Note: the PDK is modified. The flow below ran on IHP SG13G2 with a modified .lib file, in which the cells' delays, pin capacitances and power were randomly rescaled. The results are therefore not those of the original IHP SG13G2. The other PDK files (.lef, .gds, wire RC) are unchanged.

<file path="src/rtl/id_ex_stage_if.sv">
// Decode/execute boundary bus: decode operands and control in, forwarding sources in,
// latched EX-stage fields and the load-use stall out.
interface id_ex_stage_if #(
    parameter int CTRL_W = 16
);
    logic              flush;
    logic              hold;
    logic              id_valid;
    logic [31:0]       id_pc;
    logic [4:0]        id_rs;
    logic [4:0]        id_rt;
    logic              id_uses_rt;
    logic [4:0]        id_dst;
    logic [31:0]       id_rdata1;
    logic [31:0]       id_rdata2;
    logic [31:0]       id_imm;
    logic [CTRL_W-1:0] id_ctrl;
    logic              id_regwrite;
    logic              id_memread;
    logic [31:0]       ex_alu_result;
    logic              exmem_regwrite;
    logic [4:0]        exmem_dst;
    logic [31:0]       exmem_result;
    logic              ex_valid;
    logic [31:0]       ex_pc;
    logic [31:0]       ex_opa;
    logic [31:0]       ex_opb;
    logic [31:0]       ex_imm;
    logic [CTRL_W-1:0] ex_ctrl;
    logic [4:0]        ex_dst;
    logic              ex_regwrite;
    logic              ex_memread;
    logic              load_use_stall;

    modport slave (
        input  flush, hold, id_valid, id_pc, id_rs, id_rt, id_uses_rt, id_dst,
               id_rdata1, id_rdata2, id_imm, id_ctrl, id_regwrite, id_memread,
               ex_alu_result, exmem_regwrite, exmem_dst, exmem_result,
        output ex_valid, ex_pc, ex_opa, ex_opb, ex_imm, ex_ctrl, ex_dst,
               ex_regwrite, ex_memread, load_use_stall
    );

    modport master (
        output flush, hold, id_valid, id_pc, id_rs, id_rt, id_uses_rt, id_dst,
               id_rdata1, id_rdata2, id_imm, id_ctrl, id_regwrite, id_memread,
               ex_alu_result, exmem_regwrite, exmem_dst, exmem_result,
        input  ex_valid, ex_pc, ex_opa, ex_opb, ex_imm, ex_ctrl, ex_dst,
               ex_regwrite, ex_memread, load_use_stall
    );
endinterface

</file>
<file path="src/rtl/id_ex_stage.sv">
// ID/EX pipeline register: forwards EX/MEM results onto the register-file operands,
// detects load-use hazards and latches the decoded instruction into EX.
module id_ex_stage #(
    parameter int CTRL_W = 16
) (
    input logic          clk,
    input logic          rst,
    id_ex_stage_if.slave bus
);
    logic              valid_q, valid_d;
    logic [31:0]       pc_q, pc_d;
    logic [31:0]       opa_q, opa_d;
    logic [31:0]       opb_q, opb_d;
    logic [31:0]       imm_q, imm_d;
    logic [CTRL_W-1:0] ctrl_q, ctrl_d;
    logic [4:0]        dst_q, dst_d;
    logic              regwrite_q, regwrite_d;
    logic              memread_q, memread_d;

    logic              ex_fwd_en;
    logic [31:0]       fwd_a;
    logic [31:0]       fwd_b;
    logic              stall;

    // A load in EX has no data yet, so only non-load EX writers may forward.
    function automatic logic [31:0] forward(
        input logic [4:0]  src,
        input logic [31:0] rf_data,
        input logic        ex_en,
        input logic [4:0]  ex_dst,
        input logic [31:0] ex_res,
        input logic        mem_we,
        input logic [4:0]  mem_dst,
        input logic [31:0] mem_res
    );
        if (src == 5'd0)
            return 32'd0;
        else if (ex_en && ex_dst == src)
            return ex_res;
        else if (mem_we && mem_dst == src)
            return mem_res;
        else
            return rf_data;
    endfunction

    assign ex_fwd_en = valid_q & regwrite_q & ~memread_q;

    always_comb begin
        fwd_a = forward(bus.id_rs, bus.id_rdata1, ex_fwd_en, dst_q, bus.ex_alu_result,
                        bus.exmem_regwrite, bus.exmem_dst, bus.exmem_result);
        fwd_b = forward(bus.id_rt, bus.id_rdata2, ex_fwd_en, dst_q, bus.ex_alu_result,
                        bus.exmem_regwrite, bus.exmem_dst, bus.exmem_result);
    end

    always_comb begin
        stall = ~rst & ~bus.flush & bus.id_valid & valid_q & memread_q & (dst_q != 5'd0) &
                ((dst_q == bus.id_rs) | (bus.id_uses_rt & (dst_q == bus.id_rt)));
    end

    always_comb begin
        valid_d    = valid_q;
        pc_d       = pc_q;
        opa_d      = opa_q;
        opb_d      = opb_q;
        imm_d      = imm_q;
        ctrl_d     = ctrl_q;
        dst_d      = dst_q;
        regwrite_d = regwrite_q;
        memread_d  = memread_q;
        if (bus.flush || (!bus.hold && stall)) begin
            // Bubble: the whole EX register is cleared, not just the valid bit.
            valid_d    = 1'b0;
            pc_d       = 32'd0;
            opa_d      = 32'd0;
            opb_d      = 32'd0;
            imm_d      = 32'd0;
            ctrl_d     = '0;
            dst_d      = 5'd0;
            regwrite_d = 1'b0;
            memread_d  = 1'b0;
        end else if (!bus.hold) begin
            valid_d    = bus.id_valid;
            pc_d       = bus.id_pc;
            opa_d      = fwd_a;
            opb_d      = fwd_b;
            imm_d      = bus.id_imm;
            ctrl_d     = bus.id_ctrl;
            dst_d      = bus.id_dst;
            regwrite_d = bus.id_valid & bus.id_regwrite & (bus.id_dst != 5'd0);
            memread_d  = bus.id_valid & bus.id_memread;
        end
    end

    always_ff @(posedge clk or posedge rst) begin
        if (rst) begin
            valid_q    <= 1'b0;
            pc_q       <= 32'd0;
            opa_q      <= 32'd0;
            opb_q      <= 32'd0;
            imm_q      <= 32'd0;
            ctrl_q     <= '0;
            dst_q      <= 5'd0;
            regwrite_q <= 1'b0;
            memread_q  <= 1'b0;
        end else begin
            valid_q    <= valid_d;
            pc_q       <= pc_d;
            opa_q      <= opa_d;
            opb_q      <= opb_d;
            imm_q      <= imm_d;
            ctrl_q     <= ctrl_d;
            dst_q      <= dst_d;
            regwrite_q <= regwrite_d;
            memread_q  <= memread_d;
        end
    end

    assign bus.ex_valid       = valid_q;
    assign bus.ex_pc          = pc_q;
    assign bus.ex_opa         = opa_q;
    assign bus.ex_opb         = opb_q;
    assign bus.ex_imm         = imm_q;
    assign bus.ex_ctrl        = ctrl_q;
    assign bus.ex_dst         = dst_q;
    assign bus.ex_regwrite    = regwrite_q;
    assign bus.ex_memread     = memread_q;
    assign bus.load_use_stall = stall;
endmodule

</file>
<file path="src/flat_wrapper.sv">
// flat-port wrapper written by rule: the top's interface ports become plain ports
module id_ex_stage_flat 
#(
    parameter int CTRL_W = 16
)
  (clk, rst, bus_flush, bus_hold, bus_id_valid, bus_id_pc, bus_id_rs, bus_id_rt, bus_id_uses_rt, bus_id_dst, bus_id_rdata1, bus_id_rdata2, bus_id_imm, bus_id_ctrl, bus_id_regwrite, bus_id_memread, bus_ex_alu_result, bus_exmem_regwrite, bus_exmem_dst, bus_exmem_result, bus_ex_valid, bus_ex_pc, bus_ex_opa, bus_ex_opb, bus_ex_imm, bus_ex_ctrl, bus_ex_dst, bus_ex_regwrite, bus_ex_memread, bus_load_use_stall);
  id_ex_stage_if #(.CTRL_W(CTRL_W)) bus_i ();
  input logic clk;
  input logic rst;
  input wire logic [$bits(bus_i.flush)-1:0] bus_flush;
  input wire logic [$bits(bus_i.hold)-1:0] bus_hold;
  input wire logic [$bits(bus_i.id_valid)-1:0] bus_id_valid;
  input wire logic [$bits(bus_i.id_pc)-1:0] bus_id_pc;
  input wire logic [$bits(bus_i.id_rs)-1:0] bus_id_rs;
  input wire logic [$bits(bus_i.id_rt)-1:0] bus_id_rt;
  input wire logic [$bits(bus_i.id_uses_rt)-1:0] bus_id_uses_rt;
  input wire logic [$bits(bus_i.id_dst)-1:0] bus_id_dst;
  input wire logic [$bits(bus_i.id_rdata1)-1:0] bus_id_rdata1;
  input wire logic [$bits(bus_i.id_rdata2)-1:0] bus_id_rdata2;
  input wire logic [$bits(bus_i.id_imm)-1:0] bus_id_imm;
  input wire logic [$bits(bus_i.id_ctrl)-1:0] bus_id_ctrl;
  input wire logic [$bits(bus_i.id_regwrite)-1:0] bus_id_regwrite;
  input wire logic [$bits(bus_i.id_memread)-1:0] bus_id_memread;
  input wire logic [$bits(bus_i.ex_alu_result)-1:0] bus_ex_alu_result;
  input wire logic [$bits(bus_i.exmem_regwrite)-1:0] bus_exmem_regwrite;
  input wire logic [$bits(bus_i.exmem_dst)-1:0] bus_exmem_dst;
  input wire logic [$bits(bus_i.exmem_result)-1:0] bus_exmem_result;
  output wire logic [$bits(bus_i.ex_valid)-1:0] bus_ex_valid;
  output wire logic [$bits(bus_i.ex_pc)-1:0] bus_ex_pc;
  output wire logic [$bits(bus_i.ex_opa)-1:0] bus_ex_opa;
  output wire logic [$bits(bus_i.ex_opb)-1:0] bus_ex_opb;
  output wire logic [$bits(bus_i.ex_imm)-1:0] bus_ex_imm;
  output wire logic [$bits(bus_i.ex_ctrl)-1:0] bus_ex_ctrl;
  output wire logic [$bits(bus_i.ex_dst)-1:0] bus_ex_dst;
  output wire logic [$bits(bus_i.ex_regwrite)-1:0] bus_ex_regwrite;
  output wire logic [$bits(bus_i.ex_memread)-1:0] bus_ex_memread;
  output wire logic [$bits(bus_i.load_use_stall)-1:0] bus_load_use_stall;
  assign bus_i.flush = bus_flush;
  assign bus_i.hold = bus_hold;
  assign bus_i.id_valid = bus_id_valid;
  assign bus_i.id_pc = bus_id_pc;
  assign bus_i.id_rs = bus_id_rs;
  assign bus_i.id_rt = bus_id_rt;
  assign bus_i.id_uses_rt = bus_id_uses_rt;
  assign bus_i.id_dst = bus_id_dst;
  assign bus_i.id_rdata1 = bus_id_rdata1;
  assign bus_i.id_rdata2 = bus_id_rdata2;
  assign bus_i.id_imm = bus_id_imm;
  assign bus_i.id_ctrl = bus_id_ctrl;
  assign bus_i.id_regwrite = bus_id_regwrite;
  assign bus_i.id_memread = bus_id_memread;
  assign bus_i.ex_alu_result = bus_ex_alu_result;
  assign bus_i.exmem_regwrite = bus_exmem_regwrite;
  assign bus_i.exmem_dst = bus_exmem_dst;
  assign bus_i.exmem_result = bus_exmem_result;
  assign bus_ex_valid = bus_i.ex_valid;
  assign bus_ex_pc = bus_i.ex_pc;
  assign bus_ex_opa = bus_i.ex_opa;
  assign bus_ex_opb = bus_i.ex_opb;
  assign bus_ex_imm = bus_i.ex_imm;
  assign bus_ex_ctrl = bus_i.ex_ctrl;
  assign bus_ex_dst = bus_i.ex_dst;
  assign bus_ex_regwrite = bus_i.ex_regwrite;
  assign bus_ex_memread = bus_i.ex_memread;
  assign bus_load_use_stall = bus_i.load_use_stall;
  id_ex_stage #(.CTRL_W(CTRL_W)) u_core (.clk(clk), .rst(rst), .bus(bus_i));
endmodule
</file>
<file path="config.mk">
export PLATFORM = ihp-sg13g2
export DESIGN_NAME = id_ex_stage_flat
export DESIGN_NICKNAME = d
export VERILOG_FILES = /design/src/rtl/id_ex_stage_if.sv /design/src/rtl/id_ex_stage.sv /design/src/flat_wrapper.sv
export SDC_FILE = /design/constraint.sdc
export NUM_CORES = 1
export LEC_CHECK = 0
export BUFFER_PORTS_ARGS = -buffer_cell sg13g2_buf_2
export CORE_MARGIN = 25
export CORE_UTILIZATION = 50
export CTS_BUF_LIST = sg13g2_buf_2 sg13g2_buf_4 sg13g2_buf_8
export CTS_CLUSTER_SIZE = 5
export DETAILED_ROUTE_END_ITERATION = 7
export LIB_FILES = /design/modified/sg13g2_stdcell_typ_1p20V_25C.lib
export PLACE_DENSITY = 0.94
export SLEW_MARGIN = 20
export SYNTH_ARGS = -nofsm -noshare
export SYNTH_HDL_FRONTEND = slang
export SYNTH_SLANG_ARGS = --single-unit
export TNS_END_PERCENT = 5
</file>
<file path="constraint.sdc">
create_clock -name clk -period 3.17 [get_ports clk]
set_clock_uncertainty 0.2 [all_clocks]
set_input_delay 0.1585 -clock clk [delete_from_list [all_inputs] [get_ports clk]]
set_output_delay 0.1585 -clock clk [all_outputs]
set_load 0.05 [all_outputs]
</file>
<file path="ihp-sg13g2_excerpts/config.mk">
# Excerpt of ihp-sg13g2/config.mk
# A value set with ?= is a default, which the design's own settings replace.
export DONT_USE_CELLS += \
sg13g2_lgcp_1 \
sg13g2_sighold \
sg13g2_slgcp_1 \
sg13g2_dfrbp_2
export MIN_ROUTING_LAYER    ?= Metal2
export MAX_ROUTING_LAYER    ?= Metal5
</file>
<file path="ihp-sg13g2_excerpts/tech.lef">
# Excerpt of ihp-sg13g2/lef/sg13g2_tech.lef
LAYER Metal2
  TYPE ROUTING ;
  DIRECTION VERTICAL ;
  PITCH 0.48 ;
  WIDTH 0.20 ;
END Metal2
LAYER Metal3
  TYPE ROUTING ;
  DIRECTION HORIZONTAL ;
  PITCH 0.42 ;
  WIDTH 0.20 ;
END Metal3
LAYER Metal4
  TYPE ROUTING ;
  DIRECTION VERTICAL ;
  PITCH 0.48 ;
  WIDTH 0.20 ;
END Metal4
LAYER Metal5
  TYPE ROUTING ;
  DIRECTION HORIZONTAL ;
  PITCH 0.42 ;
  WIDTH 0.20 ;
END Metal5
# Excerpt of ihp-sg13g2/lef/sg13g2_stdcell.lef
SITE CoreSite
  CLASS CORE ;
  SIZE 0.48 BY 3.78 ;
END CoreSite
</file>
<file path="ihp-sg13g2_excerpts/setRC.tcl">
# Excerpt of ihp-sg13g2/setRC.tcl
# Resistance in kohm and capacitance in pF, per um of wire. Final timing uses extracted values instead.
set_layer_rc -layer Metal2 -resistance 2.53519E-03 -capacitance 1.69121E-04
set_layer_rc -layer Metal3 -resistance 1.54329E-03 -capacitance 1.82832E-04
set_layer_rc -layer Metal4 -resistance 6.31424E-04 -capacitance 1.66454E-04
set_layer_rc -layer Metal5 -resistance 6.84051E-04 -capacitance 8.57431E-05
set_wire_rc -signal -resistance 2.07259E-03 -capacitance 1.73072E-04
set_wire_rc -clock -resistance 2.48603E-03 -capacitance 1.44812E-04
</file>
<file path="ihp-sg13g2_excerpts/modified/cells.lib">
/* Modified .lib (not the original IHP SG13G2 values) */
/* Excerpt of the modified library that the flow read. It holds, for a selection of cell families,
   the type with the most total area after synthesis (run 1). It also covers part of the worst setup
   path after synthesis (run 1). Delay tables are given for some arcs of that path, cut to the rows
   and columns near its slews and loads. Of an arc's conditions, only those that set its delay on
   the path are kept. Further tables are examples, with their first few index points only. Other
   cells, attributes and tables are omitted. */
/* /design/modified/sg13g2_stdcell_typ_1p20V_25C.lib (modified) */
library (sg13g2_stdcell_typ_1p20V_25C) {
  delay_model : table_lookup;
  capacitive_load_unit (1,pf);
  leakage_power_unit : "1pW";
  time_unit : "1ns";
  voltage_unit : "1V";
  input_threshold_pct_fall : 50;
  input_threshold_pct_rise : 50;
  nom_voltage : 1.2;
  output_threshold_pct_fall : 50;
  output_threshold_pct_rise : 50;
  slew_lower_threshold_pct_fall : 20;
  slew_lower_threshold_pct_rise : 20;
  slew_upper_threshold_pct_fall : 80;
  slew_upper_threshold_pct_rise : 80;
  power_lut_template (POWER_7x7ds1) {
    variable_1 : input_transition_time;
    variable_2 : total_output_net_capacitance;
  }
  lu_table_template (TIMING_DELAY_7x7ds1) {
    variable_1 : input_net_transition;
    variable_2 : total_output_net_capacitance;
  }
  power_lut_template (passive_POWER_7x1ds1) {
    variable_1 : input_transition_time;
  }
  cell (sg13g2_a21o_1) {
    area : 12.7008;
    pin (X) {
      direction : "output";
      function : "((A1*A2)+B1)";
      timing () {
        related_pin : "A2";
        timing_sense : positive_unate;
        timing_type : combinational;
        when : "!B1";
        cell_rise (TIMING_DELAY_7x7ds1) {
          index_1 ("0.0186, 0.0966");
          index_2 ("0.001, 0.0234");
          values ( \
            "0.0880785, 0.161489", \
            "0.122627, 0.196479" \
          );
        }
      }
    }
    pin (A1) {
      direction : "input";
      capacitance : 0.00334262;
      rise_capacitance : 0.00333328;
      fall_capacitance : 0.00335198;
    }
    pin (A2) {
      direction : "input";
      capacitance : 0.00345303;
      rise_capacitance : 0.00350721;
      fall_capacitance : 0.00339883;
    }
    pin (B1) {
      direction : "input";
      capacitance : 0.0032369;
      rise_capacitance : 0.00331603;
      fall_capacitance : 0.00315779;
    }
  }
  cell (sg13g2_a21oi_1) {
    area : 9.072;
    cell_leakage_power : 54.949;
    pin (Y) {
      direction : "output";
      function : "!((A1*A2)+B1)";
      internal_power () {
        related_pin : "B1";
        rise_power (POWER_7x7ds1) {
          index_1 ("0.0186, 0.0966");
          index_2 ("0.001, 0.0234, 0.039");
          values ( \
            "0.00196225, 0.00235377, 0.00231765", \
            "0.00191024, 0.00213601, 0.00217803" \
          );
        }
      }
    }
    pin (A1) {
      direction : "input";
      capacitance : 0.00370712;
      rise_capacitance : 0.00367268;
      fall_capacitance : 0.00374156;
    }
    pin (A2) {
      direction : "input";
      capacitance : 0.00375087;
      rise_capacitance : 0.00380786;
      fall_capacitance : 0.00369389;
    }
    pin (B1) {
      direction : "input";
      capacitance : 0.0035403;
      rise_capacitance : 0.00362702;
      fall_capacitance : 0.00345358;
    }
  }
  cell (sg13g2_and2_1) {
    area : 9.072;
    cell_leakage_power : 67.4289;
    pin (X) {
      direction : "output";
      function : "(A*B)";
      timing () {
        related_pin : "A";
        timing_sense : positive_unate;
        timing_type : combinational;
        cell_rise (TIMING_DELAY_7x7ds1) {
          index_1 ("0.0186, 0.0966, 0.174");
          index_2 ("0.001, 0.0234, 0.039");
          values ( \
            "0.0921535, 0.187764, 0.248511", \
            "0.136897, 0.233861, 0.294502", \
            "0.166259, 0.264371, 0.325327" \
          );
        }
      }
    }
    pin (A) {
      direction : "input";
      capacitance : 0.0030765;
      rise_capacitance : 0.00307869;
      fall_capacitance : 0.0030743;
    }
    pin (B) {
      direction : "input";
      capacitance : 0.00306871;
      rise_capacitance : 0.00313329;
      fall_capacitance : 0.00300412;
    }
  }
  cell (sg13g2_buf_8) {
    area : 23.5872;
    cell_leakage_power : 256.295;
    pin (X) {
      direction : "output";
      function : "A";
      timing () {
        related_pin : "A";
        timing_sense : positive_unate;
        timing_type : combinational;
        cell_rise (TIMING_DELAY_7x7ds1) {
          index_1 ("0.0186, 0.0966, 0.174");
          index_2 ("0.001, 0.1872, 0.312");
          values ( \
            "0.0614574, 0.141582, 0.189836", \
            "0.103046, 0.184465, 0.232554", \
            "0.130104, 0.213682, 0.261668" \
          );
        }
      }
    }
    pin (A) {
      direction : "input";
      capacitance : 0.00728091;
      rise_capacitance : 0.00740252;
      fall_capacitance : 0.00715931;
    }
  }
  cell (sg13g2_dfrbpq_1) {
    area : 48.9888;
    cell_leakage_power : 296.099;
    pin (Q) {
      direction : "output";
      function : "IQ";
      timing () {
        related_pin : "CLK";
        timing_sense : non_unate;
        timing_type : rising_edge;
        cell_rise (TIMING_DELAY_7x7ds1) {
          index_1 ("0.0186, 0.0966");
          index_2 ("0.0648, 0.108");
          values ( \
            "0.370416, 0.501912", \
            "0.412111, 0.543694" \
          );
        }
      }
    }
    pin (CLK) {
      direction : "input";
      capacitance : 0.00274198;
      rise_capacitance : 0.00293966;
      fall_capacitance : 0.00251136;
      internal_power () {
        rise_power (passive_POWER_7x1ds1) {
          index_1 ("0.0186, 0.0966");
          values ( \
            "0.00684902, 0.00660951" \
          );
        }
      }
    }
    pin (D) {
      direction : "input";
      capacitance : 0.00140542;
      rise_capacitance : 0.00139543;
      fall_capacitance : 0.00141542;
    }
    pin (RESET_B) {
      direction : "input";
      capacitance : 0.00503579;
      rise_capacitance : 0.00504562;
      fall_capacitance : 0.0050276;
    }
    ff (IQ,IQN) {
      clear : "RESET_B'";
      clocked_on : "CLK";
      next_state : "D";
    }
  }
  cell (sg13g2_inv_1) {
    area : 5.4432;
    cell_leakage_power : 47.2524;
    pin (Y) {
      direction : "output";
      function : "!(A)";
    }
    pin (A) {
      direction : "input";
      capacitance : 0.00243733;
      rise_capacitance : 0.00248132;
      fall_capacitance : 0.00239335;
    }
  }
  cell (sg13g2_inv_2) {
    area : 7.2576;
    pin (Y) {
      direction : "output";
      function : "!(A)";
      timing () {
        related_pin : "A";
        timing_sense : negative_unate;
        timing_type : combinational;
        cell_fall (TIMING_DELAY_7x7ds1) {
          index_1 ("0.0186, 0.0966");
          index_2 ("0.0468, 0.078, 0.1296");
          values ( \
            "0.0645002, 0.0955404, 0.146811", \
            "0.105524, 0.139536, 0.191903" \
          );
        }
      }
    }
    pin (A) {
      direction : "input";
      capacitance : 0.00482365;
      rise_capacitance : 0.00490994;
      fall_capacitance : 0.00473735;
    }
  }
  cell (sg13g2_mux2_1) {
    area : 18.144;
    cell_leakage_power : 165.047;
    pin (X) {
      direction : "output";
      function : "(!S*A0)+(S*A1)";
      timing () {
        related_pin : "A0";
        timing_sense : positive_unate;
        timing_type : combinational;
        cell_rise (TIMING_DELAY_7x7ds1) {
          index_1 ("0.0186, 0.0966");
          index_2 ("0.001, 0.0234, 0.039");
          values ( \
            "0.0816506, 0.154637, 0.200513", \
            "0.118354, 0.191684, 0.23766" \
          );
        }
      }
      internal_power () {
        related_pin : "S";
        rise_power (POWER_7x7ds1) {
          index_1 ("0.0186, 0.0966, 0.174");
          index_2 ("0.001, 0.0234, 0.039");
          values ( \
            "0.00544606, 0.00567442, 0.00569092", \
            "0.00539126, 0.00560804, 0.00564308", \
            "0.00537254, 0.00554684, 0.0055838" \
          );
        }
      }
    }
    pin (A0) {
      direction : "input";
      capacitance : 0.00286397;
      rise_capacitance : 0.0029077;
      fall_capacitance : 0.00282022;
    }
    pin (A1) {
      direction : "input";
      capacitance : 0.00297115;
      rise_capacitance : 0.00301471;
      fall_capacitance : 0.00292759;
    }
    pin (S) {
      direction : "input";
      capacitance : 0.00520182;
      rise_capacitance : 0.00524949;
      fall_capacitance : 0.00515415;
    }
  }
  cell (sg13g2_nand2_1) {
    area : 7.2576;
    cell_leakage_power : 38.9979;
    pin (Y) {
      direction : "output";
      function : "!(A*B)";
    }
    pin (A) {
      direction : "input";
      capacitance : 0.00346312;
      rise_capacitance : 0.00351317;
      fall_capacitance : 0.00341306;
    }
    pin (B) {
      direction : "input";
      capacitance : 0.00357374;
      rise_capacitance : 0.00371524;
      fall_capacitance : 0.00343224;
    }
  }
  cell (sg13g2_nand2b_1) {
    area : 9.072;
    pin (Y) {
      direction : "output";
      function : "!(!A_N*B)";
      timing () {
        related_pin : "A_N";
        timing_sense : positive_unate;
        timing_type : combinational;
        cell_rise (TIMING_DELAY_7x7ds1) {
          index_1 ("0.0186, 0.0966");
          index_2 ("0.001, 0.0234");
          values ( \
            "0.0395883, 0.0893479", \
            "0.0649352, 0.115129" \
          );
        }
      }
    }
    pin (A_N) {
      direction : "input";
      capacitance : 0.00269062;
      rise_capacitance : 0.00272652;
      fall_capacitance : 0.00265471;
    }
    pin (B) {
      direction : "input";
      capacitance : 0.00363044;
      rise_capacitance : 0.00377245;
      fall_capacitance : 0.00348845;
    }
  }
  cell (sg13g2_nor2_1) {
    area : 7.2576;
    cell_leakage_power : 39.8033;
    pin (Y) {
      direction : "output";
      function : "!(A+B)";
    }
    pin (A) {
      direction : "input";
      capacitance : 0.00334475;
      rise_capacitance : 0.0033134;
      fall_capacitance : 0.0033761;
    }
    pin (B) {
      direction : "input";
      capacitance : 0.00321097;
      rise_capacitance : 0.00329205;
      fall_capacitance : 0.00312987;
    }
  }
  cell (sg13g2_nor3_2) {
    area : 16.3296;
    pin (Y) {
      direction : "output";
      function : "!(A+B+C)";
      timing () {
        related_pin : "A";
        timing_sense : negative_unate;
        timing_type : combinational;
        cell_fall (TIMING_DELAY_7x7ds1) {
          index_1 ("0.0966, 0.174, 0.3294");
          index_2 ("0.001, 0.0468");
          values ( \
            "0.062841, 0.142382", \
            "0.0825346, 0.18306", \
            "0.109661, 0.245131" \
          );
        }
      }
    }
    pin (A) {
      direction : "input";
      capacitance : 0.00633566;
      rise_capacitance : 0.0062633;
      fall_capacitance : 0.00640802;
    }
    pin (B) {
      direction : "input";
      capacitance : 0.00632698;
      rise_capacitance : 0.00632517;
      fall_capacitance : 0.00632878;
    }
    pin (C) {
      direction : "input";
      capacitance : 0.00612904;
      rise_capacitance : 0.00631747;
      fall_capacitance : 0.00594059;
    }
  }
  cell (sg13g2_o21ai_1) {
    area : 9.072;
    cell_leakage_power : 94.98;
    pin (Y) {
      direction : "output";
      function : "!((A1+A2)*B1)";
      timing () {
        related_pin : "A1";
        timing_sense : negative_unate;
        timing_type : combinational;
        cell_rise (TIMING_DELAY_7x7ds1) {
          index_1 ("0.0186, 0.0966");
          index_2 ("0.001, 0.0234");
          values ( \
            "0.0614942, 0.205737", \
            "0.0877204, 0.235549" \
          );
        }
      }
    }
    pin (A1) {
      direction : "input";
      capacitance : 0.00323669;
      rise_capacitance : 0.00332561;
      fall_capacitance : 0.00314776;
    }
    pin (A2) {
      direction : "input";
      capacitance : 0.00320698;
      rise_capacitance : 0.00338644;
      fall_capacitance : 0.00302751;
    }
    pin (B1) {
      direction : "input";
      capacitance : 0.00308124;
      rise_capacitance : 0.00316764;
      fall_capacitance : 0.00299485;
    }
  }
  cell (sg13g2_or4_1) {
    area : 14.5152;
    cell_leakage_power : 86.8763;
    pin (X) {
      direction : "output";
      function : "(A+B+C+D)";
      timing () {
        related_pin : "A";
        timing_sense : positive_unate;
        timing_type : combinational;
        cell_rise (TIMING_DELAY_7x7ds1) {
          index_1 ("0.0186, 0.0966, 0.174");
          index_2 ("0.001, 0.0234, 0.039");
          values ( \
            "0.0614705, 0.124844, 0.165052", \
            "0.100673, 0.163907, 0.204129", \
            "0.127763, 0.192121, 0.232197" \
          );
        }
      }
    }
    pin (A) {
      direction : "input";
      capacitance : 0.00318306;
      rise_capacitance : 0.00319925;
      fall_capacitance : 0.00316686;
    }
    pin (B) {
      direction : "input";
      capacitance : 0.00307149;
      rise_capacitance : 0.00311467;
      fall_capacitance : 0.00302833;
    }
    pin (C) {
      direction : "input";
      capacitance : 0.0030312;
      rise_capacitance : 0.00309391;
      fall_capacitance : 0.00296851;
    }
    pin (D) {
      direction : "input";
      capacitance : 0.00293022;
      rise_capacitance : 0.00305848;
      fall_capacitance : 0.00280195;
    }
  }
  cell (sg13g2_xor2_1) {
    area : 14.5152;
    cell_leakage_power : 68.3823;
    pin (X) {
      direction : "output";
      function : "(A^B)";
      timing () {
        related_pin : "A";
        timing_sense : positive_unate;
        timing_type : combinational;
        when : "!B";
        cell_rise (TIMING_DELAY_7x7ds1) {
          index_1 ("0.0966, 0.174, 0.3294");
          index_2 ("0.001, 0.0234, 0.039");
          values ( \
            "0.130442, 0.290195, 0.399005", \
            "0.160334, 0.319328, 0.427925", \
            "0.204401, 0.362521, 0.470838" \
          );
        }
      }
    }
    pin (A) {
      direction : "input";
      capacitance : 0.00505584;
      rise_capacitance : 0.00511601;
      fall_capacitance : 0.00499565;
    }
    pin (B) {
      direction : "input";
      capacitance : 0.00451934;
      rise_capacitance : 0.00459076;
      fall_capacitance : 0.00444792;
    }
  }
}
</file>
The following results are with the modified .lib, not the original.
# --- Cells and area after synthesis (run 1), for the excerpt's cell types ---
synth_cells_by_type:
  columns: ["cell", "n", "area_um2"]
  rows:
  - ["dfrbpq_1", 152, 7446.3]
  - ["a21oi_1", 129, 1170.3]
  - ["mux2_1", 64, 1161.2]
  - ["a21o_1", 87, 1105.0]
  - ["and2_1", 89, 807.4]
  - ["o21ai_1", 67, 607.8]
  - ["nand2_1", 66, 479.0]
  - ["buf_8", 20, 471.7]
  - ["nor2_1", 36, 261.3]
  - ["xor2_1", 18, 261.3]
  - ["or4_1", 3, 43.5]
  - ["nor3_2", 2, 32.7]
  - ["nand2b_1", 3, 27.2]
  - ["inv_1", 4, 21.8]
  - ["inv_2", 1, 7.3]
  - ["other types (11)", 68, 640.4]
  - ["all cells", 809, 14544.2]

# --- Slew, load and delay along the worst setup path after synthesis (run 1) ---
# No wires, ideal clock.
synth_launch:
  path_type: "reg2reg"
  launch_clock_arrival_ns: 0.0000
synth_path_arcs:
  columns: ["cell", "arc", "edges", "input_transition_ns", "fanout", "load_pF", "cell_delay_ns", "out_arrival_ns"]
  rows:
  - ["dfrbpq_1", "CLK -> Q", "rise -> rise", 0.0000, 5, 0.0665, 0.3657, 0.3657]
  - ["xor2_1", "A -> X", "rise -> rise", 0.3036, 1, 0.0063, 0.2343, 0.6000]
  - ["nor3_2", "A -> Y", "rise -> fall", 0.1282, 2, 0.0066, 0.0818, 0.6817]
  - ["a22oi_1", "B1 -> Y", "fall -> rise", 0.0516, 1, 0.0027, 0.0835, 0.7653]
  - ["nand2b_1", "A_N -> Y", "rise -> rise", 0.0706, 3, 0.0126, 0.0823, 0.8476]
  - ["inv_2", "A -> Y", "rise -> fall", 0.0517, 4, 0.0626, 0.0982, 0.9458]
  - ["nor3_2", "C -> Y", "fall -> rise", 0.0926, 4, 0.0142, 0.1440, 1.0898]
  - ["buf_8", "A -> X", "rise -> rise", 0.1471, 10, 0.0546, 0.1445, 1.2343]
  - ["buf_8", "A -> X", "rise -> rise", 0.0499, 10, 0.0351, 0.0929, 1.3272]
  - ["a21o_1", "A2 -> X", "rise -> rise", 0.0354, 1, 0.0014, 0.0968, 1.4240]
synth_capture:
  arrival_time_ns: 1.4240
  required_time_ns: 2.8416
  setup_slack_ns: 1.4176

The following results are with the modified .lib, not the original.
==> qor.txt, run 1 <==
grt ovf -> 0
largest net degree at the start of global routing -> 17
Die Y -> 220.6 um
H-tree depth -> 5
CTS tree -> done
most common cell after layout, fill and taps aside -> buf_2
RSZ-0062 raised after global routing -> false
gr usage total -> 0.1664
Worst-path clk slew -> 0.04 ns
DR vias/cell -> 6.792
Clk network pwr share -> 0.406
core area -> 0.02826 sq mm
Combinational Power Share -> 0.192
tapcell count -> 0
PwrDens -> 191.9 mW/mm^2
part of the power in registers -> 0.402
Setup TNS -> 0 ns
fin nets -> 1735
CP peak stage delay -> 0.51 ns
data required time of the worst path -> 3.16 ns
Pre-Repair DR Iteration Count -> 5
r2r endpoint -> u_core.bus.ex_opb[28]
antenna violations before repair -> 0
global placement routability congestion -> 0.6396
Synthesized Nets -> 1046
Int Power -> 3.146 mW
worst path cell trace -> buf_2 > xor2_1 > nor4_1 > and3_1 > buf_1 > buf_1 > mux2_1 > dlygate4sd3_1 > o21ai_1 > dlygate4sd3_1 > a21oi_1
Lkg Pwr -> 311.1 nW
Fin. Hold Viols -> 0
multi-input logic area -> 0.006147 sq mm
post_cts resized -> 0
clock sinks -> 152
Hold Startpoint -> bus_exmem_result[31]
fraction of layout cells with a size suffix above 1 -> 0.2992
vias -> 10220
worst reg2reg path depth -> 9
Fillers -> 894
Sw Share -> 0.2733
most frequent cells in the layout -> buf_2, dlygate4sd3_1, dfrbpq_1, a21oi_1, buf_1
Starting Density -> 0.5146
Worst Hold Depth -> 4
global-route wire length before repair -> 87040 um
vias in the first global route -> 9876
CP Buf/Inv Count -> 5
Final min period -> 3.001 ns
clock buffer count from CTS -> 49
Rel. slew slack -> 0.8035
Slew @ Worst Pin -> 0.4928 ns
Seq. cell area -> 0.007446 sq mm
Slowest cell on crit path -> and3_1
residual DRC count -> 0
Peak Freq -> 0.3332 GHz
die footprint -> 0.04864 sq mm
Post CTS Setup Buffer Count -> 0
Buffers on Ports -> 389
Slew Viols, Final -> 0
Seq/Total Area, Yosys -> 0.5120
Hold WC Path Type -> in2reg
Die X -> 220.6 um
peak supply drop -> 0.003131 V
Crit Path Category -> in2reg
Tot Pwr -> 4.330 mW
crit-path max FO -> 8
max-fanout violation count -> 1
crit path capture type -> flip-flop
Main synth FF type -> dfrbpq_1
CP top delay family -> buffers and inverters
Worst-Skew Late Latency -> 0.33 ns
Worst Hold End -> u_core.bus.ex_opb[31]
Synth Area per Inst -> 17.98 sq um
# IOs -> 390
DP HPWL -> 38620 um
clk buf depth -> 3
failing checks -> max-fanout violations
Yosys Warn Count -> 1
setup violators final -> 0
status -> complete, but fails checks
routed wire length -> 62800 um
register-to-register setup slack -> 0.29 ns
arrival time at the worst endpoint -> 2.99 ns
area grow syn2layout -> 55.13%
FF+latch count, synth -> 152
post-synthesis cell type count -> 26
max cap viols -> 0
Worst setup SP type -> input pin
Avg WL per Cell -> 41.75 um
startpoint of the worst register-to-register path -> u_core.bus.ex_dst[4]
Synth Instances -> 809
P_sw -> 1.183 mW
DR iter-0 viols -> 1200
n_diodes -> 0
period utilisation layout -> 0.9468
num rows -> 44
Netlist Area Pre-Place -> 0.01454 sq mm
CTS root buf -> buf_8
DRT antenna net count -> 0
cells by family (layout without fill, tap and decap cells):
kind of cell	after synthesis	after routing	synth area share
buffers and inverters	76	771	0.06537
AOI/OAI and AO/OA	285	285	0.1997
and+or+nand+nor	212	212	0.1231
muxes	64	64	0.07984
xor gates and xnor gates	20	20	0.01996
DFF	152	152	0.5120
through the flow:
step | std cells | cell area [sq um] | hold WS [ns] | worst slack [ns] | utilization
after floorplan | 809 | 14540 | 0.06962 | 0.2313 | -
after global placement | 1247 | 18020 | 0.1014 | 0.8009 | 0.6378
after detailed placement | 1247 | 18020 | 0.1061 | 0.7294 | 0.6378
after CTS | 1501 | 22510 | 0.0009142 | 0.3101 | 0.7966
after global routing | 1504 | 22560 | 0.005045 | 0.1150 | 0.7983
final | 1504 | 22560 | 0.004547 | 0.1687 | 0.7983
worst max path at each step:
stage | from | end | slack [ns] | depth (start not counted)
floorplan | rst | u_core.bus.ex_ctrl[0] | 0.23 | 1
global placement | bus_id_rt[4] | u_core.bus.ex_opb[22] | 0.80 | 9
detailed placement | bus_id_rt[4] | u_core.bus.ex_opb[27] | 0.73 | 9
CTS | bus_id_rt[4] | u_core.bus.ex_opb[19] | 0.31 | 11
global route | bus_id_rt[4] | u_core.bus.ex_opb[19] | 0.12 | 11
finish | bus_id_rt[4] | u_core.bus.ex_opb[19] | 0.17 | 11
state kept, by name, summed over array words and instances, names as in the netlist:
signal and cells:
u_core.bus.ex_imm 32, u_core.bus.ex_pc 32, u_core.bus.ex_dst 5, u_core.bus.ex_valid 1, u_core.bus.ex_opa 32, u_core.bus.ex_regwrite 1, u_core.bus.ex_opb 32, u_core.bus.ex_ctrl 16
u_core.bus.ex_memread 1
cells in the mapped netlist (4+ instances only):
cell	n	share of area
dfrbpq_1	152	0.51
a21oi_1	129	0.080
and2_1	89	0.056
a21o_1	87	0.076
o21ai_1	67	0.042
nand2_1	66	0.033
mux2_1	64	0.080
nor2_1	36	0.018
buf_1	28	0.014
buf_8	20	0.032
xor2_1	18	0.018
buf_2	16	0.010
buf_4	7	0.0070
nor4_1	5	0.0037
inv_1	4	0.0015
final cells by class:
class / instances / share of cell area
timing repair buffer: 709 / 0.3398
sequential: 152 / 0.3300
multi-input combinational: 581 / 0.2725
clock buffer: 57 / 0.05637
inverter: 5 / 0.001287
repair_timing:
item                                    CTS  global route
hold buffers                            197             3
endpoints found under the setup margin    0             0
hold endpoints to repair                144             4
layer usage:
layer	wire, um	track usage	vias up	share of wire
Metal1	-	-	4306	-
Metal2	29090	0.4181	4925	0.46
Metal3	24990	0.2318	970	0.40
Metal4	8684	0.04086	14	0.14
Metal5	36	0	-	0.00057
power groups by stage:
stage / sequential [mW] / combinational, mW / clock (mW)
2_1_floorplan: 1.93 / 0.190 / 0
3_3_place_gp: 1.74 / 0.616 / 0
3_5_place_dp: 1.74 / 0.629 / 0
4_1_cts: 1.73 / 0.776 / 1.71
5_1_grt: 1.75 / 0.865 / 1.83
6_report: 1.74 / 0.831 / 1.76
tightest hold or removal path: stages:
cell     delay [ns]
buf_2          0.08
mux2_1         0.11
o21ai_1        0.06
a21oi_1        0.07
No activity file was read; power rests on OpenSTA's default activity.
==> inputs of run 2 (changes only) <==
--- a/config.mk
+++ b/config.mk
@@ -6,14 +6,16 @@
 export NUM_CORES = 1
 export LEC_CHECK = 0
 export BUFFER_PORTS_ARGS = -buffer_cell sg13g2_buf_2
+export CELL_PAD_IN_SITES_DETAIL_PLACEMENT = 0
+export CELL_PAD_IN_SITES_GLOBAL_PLACEMENT = 1
 export CORE_MARGIN = 25
-export CORE_UTILIZATION = 50
+export CORE_UTILIZATION = 39
 export CTS_BUF_LIST = sg13g2_buf_2 sg13g2_buf_4 sg13g2_buf_8
 export CTS_CLUSTER_SIZE = 5
 export DETAILED_ROUTE_END_ITERATION = 7
 export LIB_FILES = /design/modified/sg13g2_stdcell_typ_1p20V_25C.lib
-export PLACE_DENSITY = 0.94
-export SLEW_MARGIN = 20
+export PLACE_DENSITY = 0.95
+export SLEW_MARGIN = 15
 export SYNTH_ARGS = -nofsm -noshare
 export SYNTH_HDL_FRONTEND = slang
 export SYNTH_SLANG_ARGS = --single-unit
The following results are with the modified .lib, not the original.
==> run 2 against run 1 <==
Against the previous run: the flow still finishes with violations (max-fanout violations); global-route usage is 4.9 points lower; clock power is 2% lower; setup slack better by 0.33 ns; via count is 11% lower; critical path depth stayed put; sequential power hardly changed; power is 2.0% lower; largest cell class unchanged.
==> qor.txt, run 2 (synthesis results as in run 1) <==
area grow syn2layout -> 53.73%
Peak Freq -> 0.3746 GHz
Hold WC Path Type -> in2reg
Starting Density -> 0.3998
Worst-path clk slew -> 0.03 ns
grt ovf -> 0
Die X -> 243.1 um
DRT antenna net count -> 0
DR vias/cell -> 6.108
failing checks -> max-fanout violations
gr usage total -> 0.1175
Avg WL per Cell -> 36.31 um
max cap viols -> 0
peak supply drop -> 0.007546 V
Slew @ Worst Pin -> 0.4505 ns
global-route wire length before repair -> 76830 um
Worst setup SP type -> input pin
fin nets -> 1720
Rel. slew slack -> 0.8203
CP top delay family -> buffers and inverters
setup violators final -> 0
worst path cell trace -> buf_2 > xor2_1 > nor4_1 > and3_1 > buf_2 > buf_1 > mux2_1 > dlygate4sd3_1 > o21ai_1 > dlygate4sd3_1 > a21oi_1
arrival time at the worst endpoint -> 2.65 ns
Fillers -> 1726
Tot Pwr -> 4.242 mW
most common cell after layout, fill and taps aside -> buf_2
WL Metal4 -> 3484 um
Lkg Pwr -> 585.8 nW
clock buffer count from CTS -> 49
Metal3 routed WL -> 24050 um
WHS -> 0.01964 ns
Slew Viols, Final -> 0
Worst-Skew Late Latency -> 0.32 ns
PwrDens -> 189.7 mW/mm^2
H-tree depth -> 5
Metal2 Wirelength -> 26500 um
Buffers on Ports -> 389
clock sinks -> 152
Fin. Hold Viols -> 0
Crit Path Category -> in2reg
CTS tree -> done
post_cts resized -> 0
clk buf depth -> 3
# IOs -> 390
period utilisation layout -> 0.8421
crit-path max FO -> 7
num rows -> 50
global placement routability congestion -> 0.6314
n_diodes -> 0
CP peak stage delay -> 0.42 ns
vias -> 9095
CTS root buf -> buf_8
residual DRC count -> 0
core area -> 0.03638 sq mm
max-fanout violation count -> 1
post-layout util -> 0.6146
largest net degree at the start of global routing -> 17
DR iter-0 viols -> 832
most frequent cells in the layout -> buf_2, dlygate4sd3_1, dfrbpq_1, a21oi_1, buf_1
tapcell count -> 0
fraction of layout cells with a size suffix above 1 -> 0.3042
Final min period -> 2.669 ns
Pre-Repair DR Iteration Count -> 5
RSZ-0062 raised after global routing -> false
vias in the first global route -> 9369
status -> complete, but fails checks
CP Buf/Inv Count -> 5
data required time of the worst path -> 3.15 ns
die footprint -> 0.05910 sq mm
routed wire length -> 54070 um
antenna violations before repair -> 0
Slowest cell on crit path -> dlygate4sd3_1
crit path capture type -> flip-flop
Hold Buf Count CTS -> 189
Setup TNS -> 0 ns
Die Y -> 243.1 um
DP HPWL -> 38970 um
Post CTS Setup Buffer Count -> 0
[run 2: changes by cell type in the layout (fill, tap and decap cells not counted)]
cell / change
dlygate4sd3_1: -11
buf_2: +3
buf_1: -7
[run 2: final timing paths]
path	start	endpoint	slack, ns	cells past startpoint
worst max register to register	u_core.bus.ex_dst[3]	u_core.bus.ex_opa[10]	0.68	8
min in group asynchronous	rst	u_core.bus.ex_ctrl[8]	0.03	2
worst min-delay path	bus_exmem_result[24]	u_core.bus.ex_opb[24]	0.02	4
worst min register to register	u_core.bus.ex_opb[27]	u_core.bus.ex_opb[27]	0.11	2
worst max-delay path	bus_id_rs[4]	u_core.bus.ex_opa[10]	0.50	11
max in group asynchronous	rst	u_core.bus.ex_opa[27]	1.75	6
[run 2: cell type report]
class / count / area, sq um / area share
Sequential cell: 152 / 7446 / 0.3330
Multi-Input combinational cell: 581 / 6147 / 0.2749
Timing Repair Buffer: 694 / 7464 / 0.3338
Inverter: 5 / 29.03 / 0.001298
Clock buffer: 57 / 1272 / 0.05689
[run 2: power by group]
part	switching (mW)	internal [mW]	total, mW
Sequential	0.0443	1.69	1.73
Clock	0.601	1.12	1.72
Combinational	0.458	0.327	0.786
[run 2: worst min-delay path: stages]
cell	delay [ns]
buf_2	0.07
mux2_1	0.10
o21ai_1	0.06
a21oi_1	0.07
[run 2: per-layer routing]
| metal | GRT usage | vias up | share of wire |
|---|---|---|---|
| Metal1 | - | 4262 | - |
| Metal2 | 0.2840 | 4360 | 0.49 |
| Metal3 | 0.1851 | 463 | 0.44 |
| Metal4 | 0.01243 | 10 | 0.064 |
| Metal5 | 0 | - | 0.00070 |
[run 2: metrics by stage]
stage,cells,area (sq um),setup WS [ns]
floorplan,809,14540,0.2313
global placement,1243,18000,0.8992
detailed placement,1243,18000,0.8540
CTS,1489,22360,0.4931
global route,1489,22360,0.3697
finish,1489,22360,0.5006
